### src/rtl/core_pkg.sv
// Shared definitions for the operand-forwarding controller: select encodings,
// FSM state codes and the EX/MEM stage-record types.
package core_pkg;

  localparam int REG_AW = 5;

  localparam logic [1:0] OPSEL_REG   = 2'b00;
  localparam logic [1:0] OPSEL_EXMEM = 2'b01;
  localparam logic [1:0] OPSEL_MEMWB = 2'b10;
  localparam logic [1:0] OPSEL_ALT   = 2'b11;

  localparam logic [0:0] ST_RUN   = 1'b0;
  localparam logic [0:0] ST_STALL = 1'b1;

  typedef struct packed {
    logic              vld;
    logic [REG_AW-1:0] rd;
    logic              wr;
    logic              ld;
  } ex_rec_t;

  typedef struct packed {
    logic              vld;
    logic [REG_AW-1:0] rd;
    logic              wr;
  } mem_rec_t;

  function automatic mem_rec_t ex_to_mem(input ex_rec_t e);
    mem_rec_t m;
    m.vld = e.vld;
    m.rd  = e.rd;
    m.wr  = e.wr;
    return m;
  endfunction

  // Priority: override, then youngest producer (EX), then MEM, else regfile.
  function automatic logic [1:0] pick_sel(input logic alt, input logic hit_ex,
                                          input logic hit_mem, input logic fwd_en);
    if (alt)                 return OPSEL_ALT;
    if (fwd_en && hit_ex)    return OPSEL_EXMEM;
    if (fwd_en && hit_mem)   return OPSEL_MEMWB;
    return OPSEL_REG;
  endfunction

endpackage

### src/rtl/alu_operand_ctrl_if.sv
// ID-stage request / EX-stage select bundle between the pipeline and the
// operand-forwarding controller.
interface alu_operand_ctrl_if #(
  parameter int REGADDR_WIDTH = 5,
  parameter int DATA_WIDTH    = 32
);
  logic                     id_valid;
  logic [REGADDR_WIDTH-1:0] id_rs1;
  logic [REGADDR_WIDTH-1:0] id_rs2;
  logic                     id_use_rs1;
  logic                     id_use_rs2;
  logic [REGADDR_WIDTH-1:0] id_rd;
  logic                     id_reg_write;
  logic                     id_mem_read;
  logic                     id_a_pc;
  logic                     id_b_imm;
  logic                     flush;
  logic                     stall;
  logic                     ex_bubble;
  logic [1:0]               fwd_a_sel;
  logic [1:0]               fwd_b_sel;
  logic [DATA_WIDTH-1:0]    stall_count;

  modport master (
    output id_valid, id_rs1, id_rs2, id_use_rs1, id_use_rs2, id_rd,
           id_reg_write, id_mem_read, id_a_pc, id_b_imm, flush,
    input  stall, ex_bubble, fwd_a_sel, fwd_b_sel, stall_count
  );

  modport slave (
    input  id_valid, id_rs1, id_rs2, id_use_rs1, id_use_rs2, id_rd,
           id_reg_write, id_mem_read, id_a_pc, id_b_imm, flush,
    output stall, ex_bubble, fwd_a_sel, fwd_b_sel, stall_count
  );
endinterface

### src/rtl/alu_operand_ctrl_raw_match.sv
// Combinational RAW comparator: does a source operand read the register a
// stage record is going to write? x0 never matches.
module raw_match
  import core_pkg::*;
(
  input  logic [REG_AW-1:0] rs_i,
  input  logic              use_i,
  input  mem_rec_t          rec_i,
  output logic              hit_o
);

  assign hit_o = use_i & rec_i.vld & rec_i.wr & (rec_i.rd == rs_i) & (rs_i != '0);

endmodule

### src/rtl/alu_operand_ctrl.sv
// Hazard/forwarding controller for the EX-stage ALU operand muxes.
// Define ALU_FWD_EN to enable EX/MEM and MEM/WB forwarding; otherwise RAW hazards stall.
module alu_operand_ctrl
  import core_pkg::*;
#(
  parameter int DATA_WIDTH    = 32,
  parameter int REGADDR_WIDTH = 5
) (
  input  logic              clk,
  input  logic              rst_n,
  alu_operand_ctrl_if.slave bus
);

`ifdef ALU_FWD_EN
  localparam logic FWD_EN = 1'b1;
`else
  localparam logic FWD_EN = 1'b0;
`endif

  ex_rec_t               ex_q, ex_d;
  mem_rec_t              mem_q;
  logic [0:0]            state_q, state_d;
  logic [1:0]            sel_a_q, sel_a_d, sel_b_q, sel_b_d;
  logic                  bubble_q;
  logic [DATA_WIDTH-1:0] count_q;

  logic [REGADDR_WIDTH-1:0] src_rs  [2];
  logic                     src_use [2];
  mem_rec_t                 rec     [2];
  logic [3:0]               hit;
  logic                     hazard, stall, advance;

  // An operand override replaces the register read, so it cannot create a hazard.
  assign src_rs[0]  = bus.id_rs1;
  assign src_rs[1]  = bus.id_rs2;
  assign src_use[0] = bus.id_use_rs1 & ~bus.id_a_pc;
  assign src_use[1] = bus.id_use_rs2 & ~bus.id_b_imm;
  assign rec[0]     = ex_to_mem(ex_q);
  assign rec[1]     = mem_q;

  // hit[0]/hit[1]: rs1/rs2 against EX; hit[2]/hit[3]: rs1/rs2 against MEM.
  genvar gi;
  generate
    for (gi = 0; gi < 4; gi++) begin : g_match
      raw_match u_match (
        .rs_i  (src_rs[gi % 2]),
        .use_i (src_use[gi % 2]),
        .rec_i (rec[gi / 2]),
        .hit_o (hit[gi])
      );
    end
  endgenerate

`ifdef ALU_FWD_EN
  // Only a load in EX cannot be forwarded in time; the state gate caps the stall at one cycle.
  assign hazard = ex_q.ld & (hit[0] | hit[1]) & (state_q == ST_RUN);
`else
  assign hazard = |hit;
  logic state_unused;
  assign state_unused = state_q[0];
`endif

  assign stall   = bus.id_valid & ~bus.flush & hazard;
  assign advance = bus.id_valid & ~bus.flush & ~stall;

  always_comb begin
    ex_d    = '0;
    sel_a_d = OPSEL_REG;
    sel_b_d = OPSEL_REG;
    state_d = stall ? ST_STALL : ST_RUN;
    if (advance) begin
      ex_d.vld = 1'b1;
      ex_d.rd  = bus.id_rd;
      ex_d.wr  = bus.id_reg_write;
      ex_d.ld  = bus.id_mem_read;
      sel_a_d  = pick_sel(bus.id_a_pc,  hit[0], hit[2], FWD_EN);
      sel_b_d  = pick_sel(bus.id_b_imm, hit[1], hit[3], FWD_EN);
    end
  end

  always_ff @(posedge clk or negedge rst_n) begin
    if (!rst_n) begin
      ex_q     <= '0;
      mem_q    <= '0;
      state_q  <= ST_RUN;
      sel_a_q  <= OPSEL_REG;
      sel_b_q  <= OPSEL_REG;
      bubble_q <= 1'b1;
      count_q  <= '0;
    end else begin
      mem_q    <= ex_to_mem(ex_q);
      ex_q     <= ex_d;
      state_q  <= state_d;
      sel_a_q  <= sel_a_d;
      sel_b_q  <= sel_b_d;
      bubble_q <= ~advance;
      if (stall && (count_q != '1)) begin
        count_q <= count_q + DATA_WIDTH'(1);
      end
    end
  end

  assign bus.stall       = stall;
  assign bus.ex_bubble   = bubble_q;
  assign bus.fwd_a_sel   = sel_a_q;
  assign bus.fwd_b_sel   = sel_b_q;
  assign bus.stall_count = count_q;

endmodule

### src/flat_wrapper.sv
// flat-port wrapper written by rule: the top's interface ports become plain ports
module alu_operand_ctrl_flat import core_pkg::*;
#(
  parameter int DATA_WIDTH    = 32,
  parameter int REGADDR_WIDTH = 5
)
  (clk, rst_n, bus_id_valid, bus_id_rs1, bus_id_rs2, bus_id_use_rs1, bus_id_use_rs2, bus_id_rd, bus_id_reg_write, bus_id_mem_read, bus_id_a_pc, bus_id_b_imm, bus_flush, bus_stall, bus_ex_bubble, bus_fwd_a_sel, bus_fwd_b_sel, bus_stall_count);
  alu_operand_ctrl_if #(.REGADDR_WIDTH(REGADDR_WIDTH), .DATA_WIDTH(DATA_WIDTH)) bus_i ();
  input  logic clk;
  input  logic rst_n;
  input wire logic [$bits(bus_i.id_valid)-1:0] bus_id_valid;
  input wire logic [$bits(bus_i.id_rs1)-1:0] bus_id_rs1;
  input wire logic [$bits(bus_i.id_rs2)-1:0] bus_id_rs2;
  input wire logic [$bits(bus_i.id_use_rs1)-1:0] bus_id_use_rs1;
  input wire logic [$bits(bus_i.id_use_rs2)-1:0] bus_id_use_rs2;
  input wire logic [$bits(bus_i.id_rd)-1:0] bus_id_rd;
  input wire logic [$bits(bus_i.id_reg_write)-1:0] bus_id_reg_write;
  input wire logic [$bits(bus_i.id_mem_read)-1:0] bus_id_mem_read;
  input wire logic [$bits(bus_i.id_a_pc)-1:0] bus_id_a_pc;
  input wire logic [$bits(bus_i.id_b_imm)-1:0] bus_id_b_imm;
  input wire logic [$bits(bus_i.flush)-1:0] bus_flush;
  output wire logic [$bits(bus_i.stall)-1:0] bus_stall;
  output wire logic [$bits(bus_i.ex_bubble)-1:0] bus_ex_bubble;
  output wire logic [$bits(bus_i.fwd_a_sel)-1:0] bus_fwd_a_sel;
  output wire logic [$bits(bus_i.fwd_b_sel)-1:0] bus_fwd_b_sel;
  output wire logic [$bits(bus_i.stall_count)-1:0] bus_stall_count;
  assign bus_i.id_valid = bus_id_valid;
  assign bus_i.id_rs1 = bus_id_rs1;
  assign bus_i.id_rs2 = bus_id_rs2;
  assign bus_i.id_use_rs1 = bus_id_use_rs1;
  assign bus_i.id_use_rs2 = bus_id_use_rs2;
  assign bus_i.id_rd = bus_id_rd;
  assign bus_i.id_reg_write = bus_id_reg_write;
  assign bus_i.id_mem_read = bus_id_mem_read;
  assign bus_i.id_a_pc = bus_id_a_pc;
  assign bus_i.id_b_imm = bus_id_b_imm;
  assign bus_i.flush = bus_flush;
  assign bus_stall = bus_i.stall;
  assign bus_ex_bubble = bus_i.ex_bubble;
  assign bus_fwd_a_sel = bus_i.fwd_a_sel;
  assign bus_fwd_b_sel = bus_i.fwd_b_sel;
  assign bus_stall_count = bus_i.stall_count;
  alu_operand_ctrl #(.DATA_WIDTH(DATA_WIDTH), .REGADDR_WIDTH(REGADDR_WIDTH)) u_core (.clk(clk), .rst_n(rst_n), .bus(bus_i));
endmodule
### config.mk
export PLATFORM = ihp-sg13g2
export DESIGN_NAME = alu_operand_ctrl_flat
export DESIGN_NICKNAME = d
export VERILOG_FILES = /design/src/rtl/core_pkg.sv /design/src/rtl/alu_operand_ctrl_if.sv /design/src/rtl/alu_operand_ctrl_raw_match.sv /design/src/rtl/alu_operand_ctrl.sv /design/src/flat_wrapper.sv
export SDC_FILE = /design/constraint.sdc
export NUM_CORES = 1
export LEC_CHECK = 0
export BUFFER_PORTS_ARGS = -buffer_cell sg13g2_buf_2
export CAP_MARGIN = 40
export CORE_ASPECT_RATIO = 0.9
export CORE_MARGIN = 20
export CORE_UTILIZATION = 54
export CTS_CLUSTER_SIZE = 7
export DETAILED_ROUTE_END_ITERATION = 6
export PLACE_DENSITY_LB_ADDON = 0.2
export SYNTH_ARGS = -nofsm -noshare
export SYNTH_HDL_FRONTEND = slang
export SYNTH_SLANG_ARGS = --single-unit
### constraint.sdc
create_clock -name clk -period 1.85 [get_ports clk]
set_input_delay 0.37 -clock clk [delete_from_list [all_inputs] [get_ports clk]]
set_output_delay 0.37 -clock clk [all_outputs]
set_load 0.1 [all_outputs]
### ihp-sg13g2_excerpts/config.mk
# From ihp-sg13g2/config.mk (excerpt)
# The design's config.mk overrides what is set with ?=.
export DONT_USE_CELLS += \
sg13g2_lgcp_1 \
sg13g2_sighold \
sg13g2_slgcp_1 \
sg13g2_dfrbp_2
export IO_PLACER_V ?= Metal2
export IO_PLACER_H ?= Metal3
export CORE_MARGIN ?= 17.5
export PLACE_DENSITY ?= 0.65
export MIN_ROUTING_LAYER    ?= Metal2
export MAX_ROUTING_LAYER    ?= Metal5
### ihp-sg13g2_excerpts/tech.lef
# From ihp-sg13g2/lef/sg13g2_tech.lef (excerpt)
LAYER Metal2
  TYPE ROUTING ;
  DIRECTION VERTICAL ;
  PITCH 0.48 ;
  WIDTH 0.20 ;
END Metal2
LAYER Metal3
  TYPE ROUTING ;
  DIRECTION HORIZONTAL ;
  PITCH 0.42 ;
  WIDTH 0.20 ;
END Metal3
LAYER Metal4
  TYPE ROUTING ;
  DIRECTION VERTICAL ;
  PITCH 0.48 ;
  WIDTH 0.20 ;
END Metal4
LAYER Metal5
  TYPE ROUTING ;
  DIRECTION HORIZONTAL ;
  PITCH 0.42 ;
  WIDTH 0.20 ;
END Metal5
# From ihp-sg13g2/lef/sg13g2_stdcell.lef (excerpt)
SITE CoreSite
  CLASS CORE ;
  SIZE 0.48 BY 3.78 ;
END CoreSite
### ihp-sg13g2_excerpts/setRC.tcl
# From ihp-sg13g2/setRC.tcl (excerpt)
# Resistance in kohm and capacitance in pF, per um of wire. Final timing uses extracted values instead.
set_layer_rc -layer Metal2 -resistance 2.53519E-03 -capacitance 1.69121E-04
set_layer_rc -layer Metal3 -resistance 1.54329E-03 -capacitance 1.82832E-04
set_layer_rc -layer Metal4 -resistance 6.31424E-04 -capacitance 1.66454E-04
set_layer_rc -layer Metal5 -resistance 6.84051E-04 -capacitance 8.57431E-05
set_wire_rc -signal -resistance 2.07259E-03 -capacitance 1.73072E-04
set_wire_rc -clock -resistance 2.48603E-03 -capacitance 1.44812E-04
### ihp-sg13g2_excerpts/cells.lib
/* An excerpt, not the whole library; the values are those that the flow read. Cells: for some kinds
   of gate, the type with the most instances after synthesis of run 1. It also covers part of the
   worst setup path after layout of run 1. Some of that path's arcs have their delay table, with
   only the index points near the path's slews and loads. Where several tables fit an arc's edges,
   the slowest sets its delay; tables that set no delay on this path are left out. Other cells,
   attributes and tables are omitted. */
/* ihp-sg13g2/lib/sg13g2_stdcell_typ_1p20V_25C.lib */
library (sg13g2_stdcell_typ_1p20V_25C) {
  delay_model : table_lookup;
  capacitive_load_unit (1,pf);
  leakage_power_unit : "1pW";
  time_unit : "1ns";
  voltage_unit : "1V";
  input_threshold_pct_fall : 50;
  input_threshold_pct_rise : 50;
  nom_temperature : 25;
  nom_voltage : 1.2;
  output_threshold_pct_fall : 50;
  output_threshold_pct_rise : 50;
  slew_lower_threshold_pct_fall : 20;
  slew_lower_threshold_pct_rise : 20;
  slew_upper_threshold_pct_fall : 80;
  slew_upper_threshold_pct_rise : 80;
  operating_conditions (sg13g2_stdcell_typ_1p20V_25C) {
    process : 1;
    temperature : 25;
    voltage : 1.2;
  }
  lu_table_template (TIMING_DELAY_7x7ds1) {
    variable_1 : input_net_transition;
    variable_2 : total_output_net_capacitance;
  }
  cell (sg13g2_a21oi_2) {
    area : 14.5152;
    pin (Y) {
      direction : "output";
      function : "!((A1*A2)+B1)";
      timing () {
        related_pin : "A2";
        timing_sense : negative_unate;
        timing_type : combinational;
        cell_rise (TIMING_DELAY_7x7ds1) {
          index_1 ("0.0966, 0.174");
          index_2 ("0.001, 0.0468");
          values ( \
            "0.0785486, 0.218856", \
            "0.0945351, 0.246691" \
          );
        }
      }
    }
    pin (A1) {
      direction : "input";
      capacitance : 0.00581304;
    }
    pin (A2) {
      direction : "input";
      capacitance : 0.00608028;
    }
    pin (B1) {
      direction : "input";
      capacitance : 0.00564011;
    }
  }
  cell (sg13g2_and2_1) {
    area : 9.072;
    cell_leakage_power : 137.61;
    pin (X) {
      direction : "output";
      function : "(A*B)";
    }
    pin (A) {
      direction : "input";
      capacitance : 0.00254256;
    }
    pin (B) {
      direction : "input";
      capacitance : 0.00253612;
    }
  }
  cell (sg13g2_buf_16) {
    area : 45.36;
    pin (X) {
      direction : "output";
      function : "A";
      timing () {
        related_pin : "A";
        timing_sense : positive_unate;
        timing_type : combinational;
        cell_rise (TIMING_DELAY_7x7ds1) {
          index_1 ("0.0186, 0.0966, 0.174");
          index_2 ("0.001, 0.3744, 0.624");
          values ( \
            "0.0559696, 0.129942, 0.174003", \
            "0.09361, 0.168776, 0.212744", \
            "0.118026, 0.195208, 0.238981" \
          );
        }
      }
    }
    pin (A) {
      direction : "input";
      capacitance : 0.0170499;
    }
  }
  cell (sg13g2_dfrbpq_1) {
    area : 48.9888;
    cell_leakage_power : 510.516;
    pin (Q) {
      direction : "output";
      function : "IQ";
      timing () {
        related_pin : "CLK";
        timing_sense : non_unate;
        timing_type : rising_edge;
        cell_rise (TIMING_DELAY_7x7ds1) {
          index_1 ("0.0186, 0.0966, 0.174");
          index_2 ("0.001, 0.0234, 0.039");
          values ( \
            "0.156312, 0.221556, 0.264872", \
            "0.193883, 0.259702, 0.303134", \
            "0.219552, 0.28525, 0.328671" \
          );
        }
      }
    }
    pin (CLK) {
      direction : "input";
      capacitance : 0.00276968;
    }
    pin (D) {
      direction : "input";
      capacitance : 0.00141962;
    }
    pin (RESET_B) {
      direction : "input";
      capacitance : 0.00508666;
    }
    ff (IQ,IQN) {
      clear : "RESET_B'";
      clocked_on : "CLK";
      next_state : "D";
    }
  }
  cell (sg13g2_nand4_1) {
    area : 10.8864;
    cell_leakage_power : 91.5718;
    pin (Y) {
      direction : "output";
      function : "!(A*B*C*D)";
    }
    pin (A) {
      direction : "input";
      capacitance : 0.00287103;
    }
    pin (B) {
      direction : "input";
      capacitance : 0.00301034;
    }
    pin (C) {
      direction : "input";
      capacitance : 0.00302907;
    }
    pin (D) {
      direction : "input";
      capacitance : 0.00299934;
    }
  }
  cell (sg13g2_nor3_1) {
    area : 9.072;
    pin (Y) {
      direction : "output";
      function : "!(A+B+C)";
      timing () {
        related_pin : "B";
        timing_sense : negative_unate;
        timing_type : combinational;
        cell_rise (TIMING_DELAY_7x7ds1) {
          index_1 ("0.0186, 0.0966, 0.174");
          index_2 ("0.001, 0.0234");
          values ( \
            "0.0713288, 0.270165", \
            "0.0964829, 0.298894", \
            "0.112423, 0.325133" \
          );
        }
      }
    }
    pin (A) {
      direction : "input";
      capacitance : 0.00301098;
    }
    pin (B) {
      direction : "input";
      capacitance : 0.00302226;
    }
    pin (C) {
      direction : "input";
      capacitance : 0.00289876;
    }
  }
  cell (sg13g2_o21ai_1) {
    area : 9.072;
    pin (Y) {
      direction : "output";
      function : "!((A1+A2)*B1)";
      timing () {
        related_pin : "A2";
        timing_sense : negative_unate;
        timing_type : combinational;
        cell_fall (TIMING_DELAY_7x7ds1) {
          index_1 ("0.0966, 0.174");
          index_2 ("0.001, 0.0234");
          values ( \
            "0.0625656, 0.168741", \
            "0.0752713, 0.197652" \
          );
        }
      }
    }
    pin (A1) {
      direction : "input";
      capacitance : 0.00337155;
    }
    pin (A2) {
      direction : "input";
      capacitance : 0.0033406;
    }
    pin (B1) {
      direction : "input";
      capacitance : 0.00320963;
    }
  }
  cell (sg13g2_xnor2_1) {
    area : 14.5152;
    cell_leakage_power : 194.767;
    pin (Y) {
      direction : "output";
      function : "!(A^B)";
      timing () {
        related_pin : "B";
        timing_sense : positive_unate;
        timing_type : combinational;
        when : "A";
        cell_rise (TIMING_DELAY_7x7ds1) {
          index_1 ("0.0186, 0.0966, 0.174");
          index_2 ("0.001, 0.0234, 0.039");
          values ( \
            "0.0680719, 0.134896, 0.177704", \
            "0.100331, 0.168662, 0.211868", \
            "0.121679, 0.190904, 0.234317" \
          );
        }
      }
    }
    pin (A) {
      direction : "input";
      capacitance : 0.00562179;
    }
    pin (B) {
      direction : "input";
      capacitance : 0.00508831;
    }
  }
}
-- Word level (Yosys, flattened, before mapping)
Cells that the tools add are included.
- add/sub/neg operators: 1
- eq/ne operators: 5
- reduce and logical (&&, ||, !) cells: 4
- bitwise gates (word level): 26
- muxes and demuxes: 11
- operators with widths (kind ; count):
    adder 32 x 1 -> 32 bit, second input constant ; 1
    != test 32 bit, second input constant ; 1
    bitwise AND 1 bit ; 21
    == test 5 bit ; 4
    two-way mux 2 bit ; 6
    nonzero test 5 bit ; 2
    two-way mux 8 bit ; 1
    inverter 1 bit ; 5
    two-way mux 1 bit ; 4
    OR reduction 4 bit ; 1
    logical AND 1 bit ; 1
- input port bits: 25
- output and inout port bits: 38
- logic and storage cells: 57
- register bits: 51

-- Longest topological paths before layout
Gate-level depths: netlist of run 1.
- depth in word-level cells: 13
- mapped depth: 8
- gate-level depth less buffers: 7

-- Modules after synthesis
Synthesis of run 1 repeated with hierarchy kept, for this count alone.
- cell total of the unflattened synthesis: 223
- area total of the unflattened synthesis: 4300.1 sq um
- by module, submodules not included (module ; sequential area each (sq um) ; times used ; cells each ; area an instance (sq um)):
    alu_operand_ctrl ; 2400.5 ; 1 ; 179 ; 3741.3
    raw_match ; 0.0 ; 4 ; 11 ; 139.7

-- Least setup slack after synthesis of run 1
No wires, ideal clock.
- kind: reg2reg
- start: register u_core.count_q[24], in the netlist u_core.bus.stall_count[24]
- end: register u_core.count_q[19], in the netlist u_core.bus.stall_count[19]
- path slack: 148 ps
- cell stages (with the launch flop): 9
- path buffers: 1
- setup time: 139 ps
- data arrival time: 1563 ps
- required time: 1711 ps
- period minus slack after synthesis: 1702 ps
- cell sequence: dfrbpq_1 -> and4_1 -> and2_1 -> and2_1 -> and3_1 -> nand3_1 -> buf_4 -> nand4_1 -> xnor2_1
- longest elaborated chain between the ends: 2
- ends and longest elaborated chain (what ; RTL line ; text):
    start: declaration ; alu_operand_ctrl.sv:25 ; logic [DATA_WIDTH-1:0] count_q;
    start signal: assignment ; alu_operand_ctrl.sv:98 ; count_q <= count_q + DATA_WIDTH'(1);
    != test 32 bit ; alu_operand_ctrl.sv:97 ; if (stall && (count_q != '1)) begin
    logical AND 1 bit ; alu_operand_ctrl.sv:97 ;
Every way passes these cells.
A chain may end at the register's enable or synchronous reset.

-- Worst setup path after layout of run 1
- start: register u_core.mem_q[2] in the netlist's numbering
- end: output port bus_stall
- longest elaborated chain between the ends: 5
- elaborated cells between the ends (all ways): 8
- classes of those cells: 2 x eq/ne; 5 x bitwise; 1 x reduce/logical
- ends and longest elaborated chain (what ; RTL line ; text):
    start: declaration ; alu_operand_ctrl.sv:21 ; mem_rec_t mem_q;
    start signal: assignment ; alu_operand_ctrl.sv:91 ; mem_q <= ex_to_mem(ex_q);
    == test 5 bit ; alu_operand_ctrl_raw_match.sv:12 ; assign hit_o = use_i & rec_i.vld & rec_i.wr & (rec_i.rd == rs_i) & (rs_i != '0);
    bitwise AND 1 bit (2 in series) ; alu_operand_ctrl_raw_match.sv:12 ;
    OR reduction 4 bit (*) ; alu_operand_ctrl.sv:58 ; assign hazard = |hit;
    bitwise AND 1 bit (*) ; alu_operand_ctrl.sv:63 ; assign stall = bus.id_valid & ~bus.flush & hazard;
    end: declaration ; flat_wrapper.sv:22 ; output wire logic [$bits(bus_i.stall)-1:0] bus_stall;
Every way passes the cells marked *; elsewhere a longest branch is shown, timed or not.

-- Cells and area after synthesis of run 1, for the excerpt's cell types
- cells by type (library cell ; count ; total area (sq um)):
    dfrbpq_1 ; 49 ; 2400.5
    xnor2_1 ; 37 ; 537.1
    nand4_1 ; 20 ; 217.7
    and2_1 ; 18 ; 163.3
    nor3_1 ; 4 ; 36.3
    a21oi_2 ; 3 ; 43.5
    o21ai_1 ; 2 ; 18.1
    types not in the excerpt (21) ; 84 ; 919.9
    total ; 217 ; 4336.4

-- Cell delays on the worst setup path of the routed design of run 1
With extracted wires. A load is pins plus wire; the timer also models wire resistance, so a delay can differ from the table's value at that load.
- kind: reg2out
- launch clock arrival: 0.2235 ns
- arcs (library cell ; timing arc ; edges ; wire delay to the input (ns) ; slew at the input (ns) ; fanout ; load capacitance (pF) ; arc delay (ns) ; arrival at the output (ns)):
    dfrbpq_1 ; CLK -> Q ; rise -> rise ; 0.0000 ; 0.0434 ; 2 ; 0.0178 ; 0.2170 ; 0.4405
    xnor2_1 ; B -> Y ; rise -> rise ; 0.0003 ; 0.0800 ; 1 ; 0.0049 ; 0.1052 ; 0.5461
    nand4_1 ; C -> Y ; rise -> fall ; 0.0000 ; 0.0774 ; 1 ; 0.0058 ; 0.1377 ; 0.6838
    nor3_1 ; B -> Y ; fall -> rise ; 0.0001 ; 0.1037 ; 1 ; 0.0047 ; 0.1315 ; 0.8154
    o21ai_1 ; A2 -> Y ; rise -> fall ; 0.0000 ; 0.1023 ; 3 ; 0.0196 ; 0.1525 ; 0.9679
    a21oi_2 ; A2 -> Y ; fall -> rise ; 0.0001 ; 0.1330 ; 2 ; 0.0136 ; 0.1260 ; 1.0940
    buf_8 ; A -> X ; rise -> rise ; 0.0002 ; 0.0876 ; 8 ; 0.0543 ; 0.1098 ; 1.2040
    buf_16 ; A -> X ; rise -> rise ; 0.0019 ; 0.0415 ; 1 ; 0.1019 ; 0.0864 ; 1.2923
- data arrival time: 1.2937 ns
- required time: 1.4800 ns
- path slack: 0.1863 ns

==> results of run 1 <==
[per-layer routing]
layer / vias up / track usage (%) / part of all wire (%)
Metal3: 21 / 10.43 / 46
Metal4: 0 / 0.2230 / 1.8
Metal2: 777 / 13.96 / 52
Metal1: 968 / - / -
Metal5: - / 0 / 0
[logic make-up (layout without fill, tap and decap cells)]
logic type,Yosys count,after routing,synth area share [%]
compound gates,11,11,2.803
xor+xnor,47,47,15.73
buf+inv,17,110,3.515
flops,49,49,55.36
mux,2,2,0.8368
simple gates,91,91,21.76
[report_power, final]
group,internal (mW),total (mW),switching (mW)
combinational,0.0372,0.0896,0.0524
sequential,1.44,1.44,0.00639
clock,0.190,0.411,0.221
total,1.66,1.94,0.280
[final timing paths]
| kind | endpoint | slack (ns) |
|---|---|---|
| max | bus_stall | 0.19 |
| min | u_core.mem_q[0]$_DFF_PN0_ | 0.21 |
| max reg2reg | u_core.bus.stall_count[7]$_DFFE_PN0P_ | 0.26 |
| min reg2reg | u_core.mem_q[0]$_DFF_PN0_ | 0.21 |
| max in group asynchronous | u_core.bus.fwd_a_sel[0]$_DFF_PN0_ | 0.98 |
| min in group asynchronous | u_core.ex_q[7]$_DFF_PN0_ | 0.35 |
[cell usage after synthesis]
cell	count
a21o_1	1
a21oi_1	4
a21oi_2	3
a22oi_1	1
and2_1	18
and3_1	10
and4_1	7
buf_1	3
buf_2	2
buf_4	1
buf_8	2
dfrbpq_1	49
inv_1	8
inv_2	1
mux2_1	2
nand2_1	11
nand2b_1	3
nand3_1	10
nand4_1	20
nor2_1	2
nor2b_1	1
nor3_1	4
nor3_2	2
nor4_1	2
nor4_2	1
o21ai_1	2
xnor2_1	37
xor2_1	10
[repair_timing]
item	in CTS	in global routing
resized for setup	0	0
setup buffers	0	1
hold buffers	0	0
endpoints found under the hold margin	0	0
setup endpoints to repair	0	1
[metrics by stage]
step	util, %	cells	hold slack, ns	setup WS [ns]
finish	69.41	310	0.2104	0.1863
CTS	69.31	309	0.2113	0.1199
detailed placement	67.06	293	0.1989	0.1278
global route	69.41	310	0.2234	0.07155
global placement	67.06	293	0.1961	0.1544
floorplan	-	217	0.1931	0.1478
[cells in the final DEF, fill, tap and decap left out, drive strengths merged]
| cell | count |
|---|---|
| and2 | 18 |
| dfrbpq | 49 |
| nor2 | 2 |
| mux2 | 2 |
| and4 | 7 |
| o21ai | 2 |
| a21o | 1 |
| a22oi | 1 |
| xor2 | 10 |
| buf | 94 |
| nor4 | 3 |
| nand4 | 20 |
| nor3 | 6 |
| nand2 | 11 |
| nand2b | 3 |
| nand3 | 10 |
| nor2b | 1 |
| inv | 16 |
| xnor2 | 37 |
| a21oi | 7 |
| and3 | 10 |
[cell type report]
class	count	share of cell area [%]
sequential	49	46.31
multi-input combinational	151	34.41
timing repair buffer	85	15.05
clock buffer	9	2.520
inverter	9	0.9800
clock inverter	7	0.7350
[registers in the layout (all words and copies together), names as in the netlist]
signal and flops:
u_core.bus.ex_bubble 1, u_core.bus.fwd_a_sel 1, u_core.bus.fwd_b_sel 1, u_core.bus.stall_count 32, u_core.ex_q 7, u_core.mem_q 7
==> impl_metrics.toml, run 1 <==
[outcome]
status = "completed"

[pwr]
power.total_mw = 1.945
peakVddDrop_v = 0.009945
power.leakage_nw = 169.2
p_per_area_nw_per_um2 = 375.2

[layout]
fin_nets = 330
drive_gt1_share_pct = 25.16
fillCellCount = 361
multiInputGateArea_um2 = 1784
design_area_um2 = 5184
n_antenna_cell = 0
area_growth_syn_to_layout_pct = 19.54
regArea_um2 = 2400

[grt]
grt_pass1_vias = 1836
grt_overflow = 0
grt_max_degree = 9
grt_util_all_layers_pct = 6.056
grt_pass1_wl_um = 11210
antenna_found_initial = 0

[timing]
relSlewSlack_pct = 90.32
fmaxAchievable_mhz = 601.1
skew_ns = 0.004832
rsz0062_at_grt = "false"
fin_tns_setup_ns = 0
min_period_ns = 1.664
worst_pin_slew_ns = 0.2428
setup_violations = 0
min_period_over_period_pct = 89.93
drv_slew = 0
drv_fanout = 0
hold_viol = 0

[detailed_routing]
firstDrtPassIters = 4
metal2_length_um = 3765
wl_per_cell_um = 23.35
dr_wl_metal3_um = 3341
drt-vias-per-instance = 5.697
drt-initial-drc-count = 87
via_count = 1766
wl_um = 7239
drc = 0
final_antenna_net_count = 0
wl_metal4_um = 131

[setup_path]
end_kind = "primary output"
cp.arrival_ns = 1.29
r2r_start = "u_core.bus.stall_count[24]$_DFFE_PN0P_"
critical_path_class = "reg2out"
worstPathCellList = "xnor2_1 > nand4_1 > nor3_1 > o21ai_1 > a21oi_2 > buf_8 > buf_16"
critPathLaunchType = "register"
crit_buf_inv = 2
path_depth = 7
r2r.worst_path.cells = 8
critPathLaunch = "u_core.mem_q[2]$_DFF_PN0_"
worstPathMaxFanout = 8
required_ns = 1.48
critPathTopFamily = "compound AO/OA/AOI/OAI gates"
cp_slowest_stage_delay_ns = 0.22
cpMaxStageDelayCell = "dfrbpq_1"

[yosys]
yosys_warnings = 1
netlist_top_cells_area = "dfrbpq_1, xnor2_1, nand4_1"
synth_area_um2 = 4336
yosysTopAreaCellShare_pct = 55.36
yosysTopAreaCell = "dfrbpq_1"
syn_nets = 242
ys_types = 28
synth_area_per_cell_um2 = 19.98
synth_seq_area_share_pct = 55.36
synth_cells = 217
ys_ff_latch = 49

[worst_hold_path]
min_path_type = "reg2reg"
min_path_cells = 0
hp-start = "u_core.ex_q[1]$_DFF_PN0_"

[clock_tree]
cts_made_buffers = 9
root_buffer = "buf_4"
clkLatencyLatePin_ns = 0.23
ctsHtreeMaxLevel = 3
cts_tree = "built"
clk_pin_slew_ns = 0.05
cts_sinks = 49
clockBufferDepth = 2

[placement]
dpl.hpwl_um = 5902
routabilityCongestion = 0.5322
port_buffers = 61
place_area_um2 = 5008

[die]
die_h_um = 125.0
start_util_pct = 58.07
ios = 63
dieArea_um2 = 16810
tap_cells = 0
die_w_um = 134.5
num_rows = 21
core_area_um2 = 7468

[job]
drv_cap = 0
Note: power is estimated with default switching activity, not from simulation.
==> inputs of run 2 (changes only) <==
REMOVE_ABC_BUFFERS = 1   (was default)
==> run 2 against run 1 <==
Compared with the run above:
- first-iteration DRC count fell by 41%
- cell count decreased by 0.97%
- register-to-register slack about the same
- clock power increased by 1%
- setup slack got worse by 0.029 ns
- combinational power fell by 0.4%
- critical path depth unchanged
- fmax decreased by 1.7%
- sequential cell count did not move
- sequential share of layout area grew 0.38 points
- power up 0.18%
- critical endpoint unchanged
- highest routed layer unchanged
==> impl_metrics.toml, run 2 (synthesis results as in run 1) <==
[clock_tree]
hold_buffers = 0
cts_tree = "built"
clkLatencyLatePin_ns = 0.23
post-cts-setup-buffer-count = 0
clockBufferDepth = 2
cts_sinks = 49
root_buffer = "buf_4"
cts_made_buffers = 9
ctsHtreeMaxLevel = 3
cts_resized = 0
clk_pin_slew_ns = 0.05

[pwr]
p_per_area_nw_per_um2 = 378.9
combPwrFrac_pct = 4.6
pwr-share-seq_pct = 74.1
intPower_mw = 1.664
power.leakage_nw = 170.9
peakVddDrop_v = 0.004575
power_frac_clock_pct = 21.3
netSwitchingFraction_pct = 14.58
p_switching_mw = 0.2840

[worst_hold_path]
min_path_cells = 0
min_path_type = "reg2reg"

[timing]
drv_slew = 0
hold_slack_ns = 0.2066
fin_tns_setup_ns = 0
min_period_ns = 1.692
rsz0062_at_grt = "false"
skew_ns = 0.005421
fmaxAchievable_mhz = 590.9
hold_viol = 0
relSlewSlack_pct = 91.14
drv_fanout = 0
min_period_over_period_pct = 91.48
worst_pin_slew_ns = 0.2223
setup_violations = 0

[detailed_routing]
drt-initial-drc-count = 51
firstDrtPassIters = 4
wl_per_cell_um = 23.99
final_antenna_net_count = 0
via_count = 1716
drc = 0
top_layer = "Metal4"
drt-vias-per-instance = 5.590
wl_metal4_um = 50
wl_um = 7364
dr_wl_metal3_um = 3141
metal2_length_um = 4172

[placement]
place_area_um2 = 4973
routabilityCongestion = 0.5123
dpl.hpwl_um = 5984
place_inst = 291
port_buffers = 61

[setup_path]
end_kind = "primary output"
critical_path_class = "reg2out"
cp.arrival_ns = 1.32
r2r.worst_path.cells = 8
worstPathMaxFanout = 8
required_ns = 1.48
critPathLaunchType = "register"

[layout]
layout_commonest_cell = "buf_2"
area_growth_syn_to_layout_pct = 18.58
fillCellCount = 371
mostFrequentLayoutCells = "buf_2, dfrbpq_1, xnor2_1"
n_antenna_cell = 0
design_area_um2 = 5142
regArea_um2 = 2400
largest_reg_flops = 32
instances_no_fill = 307
fin_nets = 327
multiInputGateArea_um2 = 1784
drive_gt1_share_pct = 25.73

[die]
core_area_um2 = 7468
start_util_pct = 58.07
num_rows = 21
ios = 63
dieArea_um2 = 16810
tap_cells = 0
die_h_um = 125.0
die_w_um = 134.5

[grt]
grt_pass1_wl_um = 11510
grt_pass1_vias = 1815
antenna_found_initial = 0
grt_max_degree = 9
grt_overflow = 0
grt_util_all_layers_pct = 6.214

[job]
drv_cap = 0

[outcome]
status = "completed"
==> run 2: changes by cell type in the layout (fill, tap and decap cells not counted), sizes merged <==
cell / before / now
buf: 94 / 91
==> run 2: per-stage QoR <==
step / setup WS [ns] / total power [mW] / util (%)
4_1_cts: 0.1445 / 1.965 / 68.85
3_3_place_gp: 0.1808 / 1.551 / 66.59
2_1_floorplan: -0.1041 / 1.505 / -
3_5_place_dp: 0.1137 / 1.552 / 66.59
6_report: 0.1576 / 1.948 / 68.85
5_1_grt: 0.006928 / 2.007 / 68.85
==> run 2: area by class of cell <==
class	count	share of cell area (%)
flip-flops and latches	49	46.68
multi-input cells	151	34.69
clock inverters	7	0.7410
repair buffers	82	14.36
clock buffers	9	2.541
inverters	9	0.9880
==> run 2: worst max-delay path, stage by stage (launching register included) <==
cell and delay [ns]:
dfrbpq_1 0.22, xnor2_1 0.11, nand4_1 0.14, nor3_1 0.14, o21ai_1 0.15, a21oi_2 0.12, buf_8 0.11, buf_8 0.10
==> run 2: metal layers <==
layer	up-vias	GRT usage (%)
Metal5	-	0
Metal4	0	0.02787
Metal3	10	9.557
Metal2	739	16.03
Metal1	967	-
==> run 2: worst paths after layout <==
| path | startpoint | end | slack [ns] |
|---|---|---|---|
| min in group asynchronous | rst_n | u_core.bus.stall_count[5]$_DFFE_PN0P_ | 0.32 |
| worst max register to register | u_core.bus.stall_count[24]$_DFFE_PN0P_ | u_core.bus.stall_count[5]$_DFFE_PN0P_ | 0.27 |
| worst min register to register | u_core.ex_q[7]$_DFF_PN0_ | u_core.mem_q[6]$_DFF_PN0_ | 0.21 |
| max in group asynchronous | rst_n | u_core.bus.fwd_a_sel[0]$_DFF_PN0_ | 1.02 |
| worst max-delay path | u_core.mem_q[5]$_DFF_PN0_ | bus_stall | 0.16 |
| worst min-delay path | u_core.ex_q[7]$_DFF_PN0_ | u_core.mem_q[6]$_DFF_PN0_ | 0.21 |
==> run 2: power by group through the flow <==
stage / Sequential (mW) / Clock (mW) / Combinational [mW]
2_1_floorplan: 1.47 / 0 / 0.0303
3_3_place_gp: 1.46 / 0 / 0.0880
3_5_place_dp: 1.46 / 0 / 0.0893
4_1_cts: 1.44 / 0.433 / 0.0895
5_1_grt: 1.44 / 0.469 / 0.0959
6_report: 1.44 / 0.415 / 0.0892
